<file path="src/rtl/fe_pkg.sv">
// fe_pkg: shared state and cause encodings for the front-end flush sequencer
package fe_pkg;
  typedef enum logic [1:0] {IDLE = 2'd0, DRAIN = 2'd1, INV = 2'd2, REDIR = 2'd3} fe_state_t;
  typedef enum logic [1:0] {CS_EXP = 2'd0, CS_INT = 2'd1, CS_BP = 2'd2, CS_FENCE = 2'd3} fe_cause_t;
  localparam int unsigned NUM_CS = 4;
endpackage

</file>
<file path="src/rtl/fe_flush_arb.sv">
// fe_flush_arb: fixed-priority picker, bit 0 highest, one-hot grant plus selected pc
module fe_flush_arb #(
  parameter int N = 4,
  parameter int W = 32
) (
  input  logic [N-1:0]   req,
  input  logic [N*W-1:0] pc_in,
  output logic [N-1:0]   gnt,
  output logic [W-1:0]   pc
);
  always_comb begin
    gnt = '0;
    pc = '0;
    for (int i = N - 1; i >= 0; i--) begin
      if (req[i]) begin
        gnt = '0;
        gnt[i] = 1'b1;
        pc = pc_in[i*W +: W];
      end
    end
  end
endmodule

</file>
<file path="src/rtl/fe_flush_ctrl.sv">
// fe_flush_ctrl: arbitrates exception/interrupt/mispredict/fence flushes and sequences fence drain and icache invalidate
module fe_flush_ctrl
  import fe_pkg::*;
#(
  parameter int DRAIN_CYC = 3,
  parameter int PC_W = 32
) (
  input  logic            clk,
  input  logic            cpurst,
  input  logic            de_stall,
  input  logic            exe_stall,
  input  logic            memacc_stall,
  input  logic            exp_req,
  input  logic [PC_W-1:0] exp_pc,
  input  logic            int_req,
  input  logic [PC_W-1:0] int_pc,
  input  logic            bp_err,
  input  logic [PC_W-1:0] bp_pc,
  input  logic            fence_req,
  input  logic            fence_i,
  input  logic [PC_W-1:0] fence_nxt_pc,
  input  logic            wbuf_empty,
  input  logic            inv_done,
  output logic            fet_flush,
  output logic            fence_stall,
  output logic            redir_valid,
  output logic [PC_W-1:0] redir_pc,
  output logic            icache_inv,
  output logic            busy
);
  localparam int CW = $clog2(DRAIN_CYC + 2);
  fe_state_t state_q, state_d;
  logic [CW-1:0] cnt_q, cnt_d, cnt_nx;
  logic fi_q, fi_d, rv_q, rv_d, fs_q, fs_d, inv_q, inv_d;
  logic [PC_W-1:0] fpc_q, fpc_d, pc_q, pc_d, arb_pc;
  logic [NUM_CS-1:0] req, gnt;
  logic stall, take;
  assign stall = de_stall | exe_stall | memacc_stall;
  assign take = (state_q == IDLE) & ~stall;
  assign req[CS_EXP] = exp_req;
  assign req[CS_INT] = int_req & take;
  assign req[CS_BP] = bp_err & take;
  assign req[CS_FENCE] = fence_req & take;
  fe_flush_arb #(.N(NUM_CS), .W(PC_W)) u_arb (
    .req   (req),
    .pc_in ({fence_nxt_pc, bp_pc, int_pc, exp_pc}),
    .gnt   (gnt),
    .pc    (arb_pc)
  );
  always_comb begin
    state_d = state_q;
    cnt_d = cnt_q;
    fi_d = fi_q;
    fpc_d = fpc_q;
    rv_d = 1'b0;
    pc_d = pc_q;
    cnt_nx = (!stall && cnt_q != '0) ? cnt_q - CW'(1) : cnt_q;
    case (state_q)
      IDLE: if (gnt[CS_FENCE]) begin
        fi_d = fence_i;
        fpc_d = fence_nxt_pc;
        cnt_d = CW'(DRAIN_CYC);
        state_d = DRAIN;
      end
      DRAIN: begin
        cnt_d = cnt_nx;
        if (cnt_nx == '0 && wbuf_empty) state_d = fi_q ? INV : REDIR;
      end
      INV: if (inv_done) state_d = REDIR;
      default: begin
        state_d = IDLE;
        rv_d = 1'b1;
        pc_d = fpc_q;
      end
    endcase
    if (|gnt[2:0]) begin
      state_d = IDLE;
      rv_d = 1'b1;
      pc_d = arb_pc;
    end
    fs_d = state_d != IDLE;
    inv_d = state_d == INV;
  end
  always_ff @(posedge clk) begin
    if (cpurst) begin
      state_q <= IDLE;
      cnt_q <= '0;
      fi_q <= 1'b0;
      fpc_q <= '0;
      rv_q <= 1'b0;
      pc_q <= '0;
      fs_q <= 1'b0;
      inv_q <= 1'b0;
    end else begin
      state_q <= state_d;
      cnt_q <= cnt_d;
      fi_q <= fi_d;
      fpc_q <= fpc_d;
      rv_q <= rv_d;
      pc_q <= pc_d;
      fs_q <= fs_d;
      inv_q <= inv_d;
    end
  end
  assign fet_flush = rv_q;
  assign redir_valid = rv_q;
  assign redir_pc = pc_q;
  assign fence_stall = fs_q;
  assign icache_inv = inv_q;
  assign busy = state_q != IDLE;
endmodule
</file>
<file path="config.mk">
export PLATFORM = asap7
export DESIGN_NAME = fe_flush_ctrl
export DESIGN_NICKNAME = d
export VERILOG_FILES = /design/src/rtl/fe_pkg.sv /design/src/rtl/fe_flush_arb.sv /design/src/rtl/fe_flush_ctrl.sv
export SDC_FILE = /design/constraint.sdc
export NUM_CORES = 1
export LEC_CHECK = 0
export BUFFER_PORTS_ARGS = -buffer_cell BUFx2_ASAP7_75t_R
export CAP_MARGIN = 15
export CORE_MARGIN = 0.75
export CORE_UTILIZATION = 44
export CORNER = TC
export CTS_CLUSTER_DIAMETER = 30
export DETAILED_ROUTE_END_ITERATION = 12
export GPL_TIMING_DRIVEN = 0
export PLACE_DENSITY = 0.75
export SLEW_MARGIN = 20
export SYNTH_ARGS = -nofsm -noshare
export SYNTH_HDL_FRONTEND = slang
export SYNTH_SLANG_ARGS = --single-unit
</file>
<file path="constraint.sdc">
# times in ps, capacitances in fF
create_clock -name clk -period 290 [get_ports clk]
set_clock_uncertainty 10 [all_clocks]
set_input_delay 58 -clock clk [delete_from_list [all_inputs] [get_ports clk]]
set_output_delay 58 -clock clk [all_outputs]
set_load 3 [all_outputs]
</file>
After elaboration in Yosys (flattened, before gate mapping)

Cells that the tools add are included.

Register bits after elaboration: 73
Bits in latches: 0
Bits in writable memories: 0
Bits in read-only memories: 0
Input bits: 140
Output and inout bits: 37
Logic and storage cells: 55
Memories: 0

Add/subtract/negate cells: 1
$mul: 0
Divide/modulo/power cells: 0
Magnitude comparators: 0
Equality and inequality tests: 5
Shift operators: 0
Muxes and demuxes: 21
Bitwise gates (word level): 7
Reductions and logical operators: 13

Operator list:

| cell                                                | number |
|---|---|
| 2-to-1 mux 32 bit                                   | 6 |
| 2-to-1 mux 4 bit                                    | 4 |
| 2-to-1 mux 2 bit                                    | 4 |
| 2-to-1 mux 3 bit                                    | 2 |
| case mux 2 bit (3 select lines)                     | 1 |
| case mux 3 bit (2 select lines)                     | 1 |
| nonzero test 2 bit                                  | 3 |
| OR reduction 3 bit                                  | 2 |
| AND 1 bit                                           | 4 |
| equality test 2 bit, second input constant          | 2 |
| AND reduction 2 bit                                 | 2 |
| logical NOT 3 bit                                   | 1 |
| 2-to-1 mux 1 bit                                    | 3 |
| nonzero test 3 bit                                  | 1 |
| subtractor 3 x 1 -> 3 bit, second input constant    | 1 |
| equality test 2 x 1 -> 1 bit, second input constant | 1 |
| logical AND 1 bit                                   | 2 |
| logical NOT 2 bit                                   | 1 |
| != test 2 x 1 -> 1 bit, second input constant       | 1 |
| != test 2 bit, second input constant                | 1 |
| bitwise OR 1 bit                                    | 2 |
| logical NOT 1 bit                                   | 1 |
| inverter 1 bit                                      | 1 |

Depth between registers and ports, before layout

Gate-level depths: netlist (run 1).

Depth in word-level cells: 13
Gate-level depth with buffers: 6
Gate-level depth less buffers: 4

Hierarchy

Synthesis (run 1) repeated with hierarchy kept, for this count alone.

Cells, all modules: 519
Area total of the unflattened synthesis: 68.074 sq um

Modules (own cells, without submodules):

| module        | times used | cells an instance | area each (sq um) | seq. area each (sq um) |
|---|---|---|---|---|
| fe_flush_ctrl | 1          | 382               | 53.217            | 21.287 |
| fe_flush_arb  | 1          | 137               | 14.857            | 0.000 |

Worst setup path after synthesis (run 1)

No wires, ideal clock.

Path type: flip-flop to flip-flop
Start point: reg state_q[0]
End point: reg pc_q[0] (netlist: redir_pc[0])
Setup time: 19.3 ps
Data arrival time: 238.8 ps
Required time: 260.7 ps
Slack: 21.8 ps
Cell stages (with the launch flop): 6
Buffers on the path: 1
Period minus slack after synthesis: 268.2 ps
Cell sequence: DFFHQNx1 > OA211x2 > AOI211x1 > BUFx3 > AND3x1 > AO211x2

Cells in the longest elaborated chain, start to end: 8
Elaborated cells on any way between the ends: 18
Those cells by class: eq/ne (3); mux (8); bitwise (4); reduce/logical (3)

RTL lines:

| what                                                                                | RTL line                                 | source |
|---|---|---|
| start, declared                                                                     | fe_flush_ctrl.sv:32                      | `fe_state_t state_q, state_d;` |
| start signal, assigned                                                              | fe_flush_ctrl.sv:95                      | `state_q <= state_d;` |
| logical NOT 2 bit                                                                   | fe_flush_ctrl.sv:39, fe_flush_ctrl.sv:58 |  |
| AND 1 bit                                                                           | fe_flush_ctrl.sv:39                      | `assign take = (state_q == IDLE) & ~stall;` |
| AND 1 bit, on equally long branches                                                 | fe_flush_ctrl.sv:42, fe_flush_ctrl.sv:43 |  |
| 2-to-1 mux 4 bit / 2-to-1 mux 32 bit (equally long branches) (3 in series)          | fe_flush_arb.sv:15                       | `if (req[i]) begin` |
| OR reduction 3 bit / 2-to-1 mux 32 bit (equally long branches)                      | fe_flush_ctrl.sv:76, fe_flush_arb.sv:15  |  |
| != test 2 x 1 -> 1 bit (no source line) / 2-to-1 mux 32 bit (equally long branches) | n/a                                      |  |
| end signal, assigned                                                                | fe_flush_ctrl.sv:100                     | `pc_q <= pc_d;` |
| end, declared                                                                       | fe_flush_ctrl.sv:35                      | `logic [PC_W-1:0] fpc_q, fpc_d, pc_q, pc_d, arb_pc;` |

Several ways; a longest one is shown, not always the timed one.
A chain may end at the register's enable or synchronous reset.

Worst setup path in the final report (run 1)

Start point: reg state_q[1]
End point: out busy

Cells in the longest elaborated chain, start to end: 1

RTL lines:

| what               | RTL line             | source |
|---|---|---|
| nonzero test 2 bit | fe_flush_ctrl.sv:110 | `assign busy = state_q != IDLE;` |
| end, declared      | fe_flush_ctrl.sv:29  | `output logic busy` |

Every way passes these cells.

==> results.toml, run 1 <==
[outcome]
status = "finished clean"

[setup_path]
slowest_stage = "DFFHQNx1"
critPathMaxStageDelay_ps = 55
worstSetupEndpointType = "output port"
worstSetupPathType = "flip-flop to output port"
cp_max_fo = 9
arrival_ps = 208
start_kind = "flip-flop"
worstPathRequired_ps = 222
crit_chain = "BUFx6f > AND2x2 > INVx1 > BUFx3"

[global_routing]
grt_pass1_wl_um = 3180
overflow = 0
grt_use_total = 0.119
grt_max_degree = 13
first_global_vias = 6689

[logic_synthesis]
synth-main-ff-cell = "DFFHQNx1"
syn_area_um2 = 77.3
synth.most_common_cell = "AND2x2"
synth_cell_type_count = 25
yosysTopAreaCellShare = 0.275
syn_area_per_cell_um2 = 0.115
netlist_instances = 670
synth_area_leaders = "DFFHQNx1 28%, AND2x2 11%, AO211x2 9.4%, OA21x2 8.7%, AO21x1 7.9%"
async_reset_ff_frac = 0
synth_nets = 810
ys_seq_elements = 73
ys_seq_area_frac = 0.275
ys_warn_count = 1
synthTopCellsByCount = "101 x AND2x2, 75 x INVx1, 73 x DFFHQNx1, 70 x AO21x1, 66 x OA21x2"
yosys.area.top_type = "DFFHQNx1"

[sta]
hold_slack_ps = 2.70
max_freq_mhz = 3620
slew_headroom = 0.752
setup-violations-final = 0
tightestPinTransition_ps = 79.4
setup_tns_ps = 0
fin_crit_ps = 276
rsz0062_at_grt = "false"
fin_crit_sh = 0.951
finalHoldViolCount = 0
drv_slew = 0

[job]
drv_cap = 0

[placement]
dp_cells = 939
dpl_cell_area_um2 = 92.7
dp_hpwl_um = 1630
port_buffers = 173
gp_congestion = 0.588

[drt]
drtIter0Drc = 125
wirelength_um = 2110
firstDrtPassIters = 4
postRouteAntennaNets = 0
routed-via-count = 6817
drc = 0
avgRoutedWirePerCell_um = 2.20
via_per_inst = 7.11

[cts]
root_buffer = "BUFx4"
path_clk_slew_ps = 25
h-tree-depth = 3
cts_made_buffers = 9
clk_latency_ps = 64
cts_tree = "done"
cts_num_sinks = 73
clockBufferDepth = 2

[layout]
fillers = 1012
regArea_um2 = 21.3
multi_input_area_um2 = 47.9
final_cells = 959
drive_above_1_share = 0.538
diodes = 0
layout.nets = 998
area_growth_pct = 23.4
fin_area_um2 = 95.3

[die]
coreArea_um2 = 171
die-height_um = 14.8
die_x_um = 14.8
num_rows = 48
io_pins = 177
start_util = 0.451
die_area_um2 = 218

[power]
finalPower_uw = 726
p_leak_nw = 89.7
ir_drop_mv = 2.88
p_per_area_nw_per_um2 = 7620

[worst_hold_path]
hp-class = "input pin to flip-flop"
==> registers in the layout, summed over array words and instances, names as in the netlist <==
name,cells
fpc_q,32
redir_pc,32
cnt_q,3
state_q,2
fence_stall,1
fet_flush,1
fi_q,1
icache_inv,1
==> metal layers <==
metal  part of all wire  wire length, µm  vias to the layer above  global-route usage
M5                0.052              110                        0              0.0437
M7                    0                0                        -                   0
M2                 0.37              770                     3522               0.260
M4                 0.11              225                      129              0.0309
M1                    -                -                     2702                   -
M6                    0                0                        0                   0
M3                 0.47             1000                      464               0.243
==> power by group <==
part           total, mW  switching (mW)  leakage [nW]  internal [mW]
Clock              0.256           0.111          3.04          0.145
Sequential         0.308         0.00238          16.1          0.306
Combinational      0.162          0.0785          70.5         0.0835
==> cell usage in the layout, fill, tap and decap left out, drive strengths merged <==
master  count
OR3        36
AO211      31
NAND2       1
AND3       35
AND2      101
OA31        1
OA21       66
NAND3       1
AND5        2
AOI21       2
AO32       32
AO21       70
DFFHQN     73
OA211       3
AOI221      1
INV        76
NOR3        1
OR2         3
NOR2       39
AND4       31
BUF       256
AOI211      2
==> final timing paths <==
check,start,endpoint,slack [ps],cells after the start
max reg2reg,state_q[1],redir_pc[24],14,7
min,cpurst,state_q[0],3,2
max,state_q[1],busy,14,4
min reg2reg,fi_q,state_q[0],65,2
==> logic make-up after synthesis <==
family	share of synthesized area
flops	0.275
buf+inv	0.105
compound gates	0.326
simple gates	0.294
==> layout make-up <==
class / instances / area share
plain buffers: 64 / 0.0506
inverters: 75 / 0.0344
clock buffers: 15 / 0.0226
well taps: 96 / 0.0294
multi-input cells: 458 / 0.502
repair buffers: 177 / 0.136
clock inverters: 1 / 0.00107
flip-flops and latches: 73 / 0.223
==> critical path, delay by kind of cell (launching register included) <==
kind,cells,cell delay (ps)
and+or+nand+nor,1,25
DFF,1,55
buffers and inverters,3,63
==> stage by stage <==
step	util	setup slack, ps
finish	0.556	14.1
floorplan	-	21.8
CTS	0.555	4.76
global placement	0.541	-6.63
global route	0.556	0.615
detailed placement	0.541	-7.73
==> repair_timing <==
item,in CTS,in global routing
hold buffers,0,0
resized for setup,0,2
setup buffers,3,1
setup endpoints to repair,27,22
Note: power is estimated with default switching activity, not from simulation.
==> run 2: changes to the inputs <==
- MAX_ROUTING_LAYER: not set -> M5
==> run 2 against run 1 <==
Sequential share of layout area unchanged. Die area unchanged. Register-to-register slack about the same. Sequential power hardly changed. Global-route usage grew 3.6 points. Final cell count is the same. Power barely moved. Non-clock buffer count stayed put. Worst hold slack improved by 1.2 ps.
==> results.toml, run 2 (synthesis gave the netlist of run 1 again) <==
[outcome]
status = "finished clean"

[power]
p_leak_nw = 89.7
ir_drop_mv = 2.87
p_per_area_nw_per_um2 = 7610
finalPower_uw = 726

[global_routing]
grt_max_degree = 13
grt_use_total = 0.155
first_global_vias = 6682
overflow = 0
grt_pass1_wl_um = 3180

[setup_path]
r2r_cells = 6
worstSetupEndpointType = "output port"
arrival_ps = 209
cp-startpoint = "state_q[1]"
reg2reg_slack_ps = 15
start_kind = "flip-flop"
cp_max_fo = 9
worstPathRequired_ps = 222
worstSetupPathType = "flip-flop to output port"
reg2reg_from = "state_q[0]"
r2r-end = "redir_pc[31]"

[drt]
drc = 0
route.m3.wl_um = 980
via_per_inst = 7.08
wl_m4_um = 206
routed-via-count = 6785
avgRoutedWirePerCell_um = 2.19
firstDrtPassIters = 4
postRouteAntennaNets = 0
drtIter0Drc = 137
wirelength_um = 2100
drt-m2-wl_um = 787

[cts]
cts_tree = "done"
cts_made_buffers = 9
h-tree-depth = 3
cts_num_sinks = 73
hold_buffers = 0
clockBufferDepth = 2
path_clk_slew_ps = 25
root_buffer = "BUFx4"
clk_latency_ps = 64

[placement]
gp_congestion = 0.630
port_buffers = 173
dp_hpwl_um = 1630
place_ws_ps = -7.82

[layout]
final_cell_mix = "230 x BUFx2, 101 x AND2x2, 75 x INVx1"
final_common_cell = "BUFx2"
fillers = 1012
drive_above_1_share = 0.538
diodes = 0
area_growth_pct = 23.4
finish.utilization = 0.556
layout.nets = 998

[worst_hold_path]
min_to = "state_q[0]"
worstHoldStart = "cpurst"
min_path_cells = 2
hp-class = "input pin to flip-flop"

[sta]
fin_crit_sh = 0.956
setup_slack_ps = 12.8
finalHoldViolCount = 0
drv_slew = 0
slew_headroom = 0.750
fin_crit_ps = 277
tightestPinTransition_ps = 79.8
hold_slack_ps = 3.93
setup-violations-final = 0
rsz0062_at_grt = "false"
max_freq_mhz = 3610

[die]
die_x_um = 14.8
num_rows = 48
die-height_um = 14.8
start_util = 0.451
coreArea_um2 = 171
io_pins = 177
die_area_um2 = 218

[job]
drv_cap = 0
[run 2: routing by layer]
layer,vias to the layer above,part of all wire,global-route usage
M1,2702,-,-
M2,3488,0.37,0.259
M3,466,0.47,0.241
M4,129,0.098,0.0300
M5,0,0.060,0.0481
M6,0,0,-
M7,-,0,-
[run 2: final cells by class]
type	count	area (µm²)	area share
Timing Repair Buffer	177	13.0	0.136
Tap cell	96	2.80	0.0294
Buffer	64	4.83	0.0506
Sequential cell	73	21.3	0.223
Inverter	75	3.28	0.0344
Clock buffer	15	2.16	0.0226
Multi-Input combinational cell	458	47.9	0.502
Clock inverter	1	0.102	0.00107
[run 2: critical path, cell delays in order, from the launching register on]
cell and delay, ps:
DFFHQNx1 55, BUFx6f 25, AND2x2 25, INVx1 15, BUFx3 24
[run 2: through the flow]
| step | setup TNS (ps) | std cells | cell area, µm² |
|---|---|---|---|
| finish | 0 | 959 | 95.3 |
| global route | 0 | 959 | 95.3 |
| CTS | 0 | 958 | 95.2 |
| detailed placement | -197 | 939 | 92.7 |
| global placement | -159 | 939 | 92.7 |
| floorplan | 0 | 670 | 77.3 |
[run 2: report_power, final]
part	internal [mW]	switching [mW]	total, mW
Combinational	0.0835	0.0786	0.162
Clock	0.145	0.111	0.255
Sequential	0.306	0.00238	0.308
[run 2: worst max path at each step]
stage                        endpoint  slack, ps  cells past startpoint
after floorplan           redir_pc[0]         22                      5
after global placement    redir_pc[9]         -7                      6
after detailed placement    fpc_q[28]         -8                      6
after CTS                        busy          5                      3
after global routing             busy        0.6                      4
final                            busy         13                      4
[run 2: timing repair]
item / 4_1_cts / 5_1_grt
gates resized for setup: 0 / 2
setup buffers: 3 / 1
endpoints found under the setup margin: 27 / 21
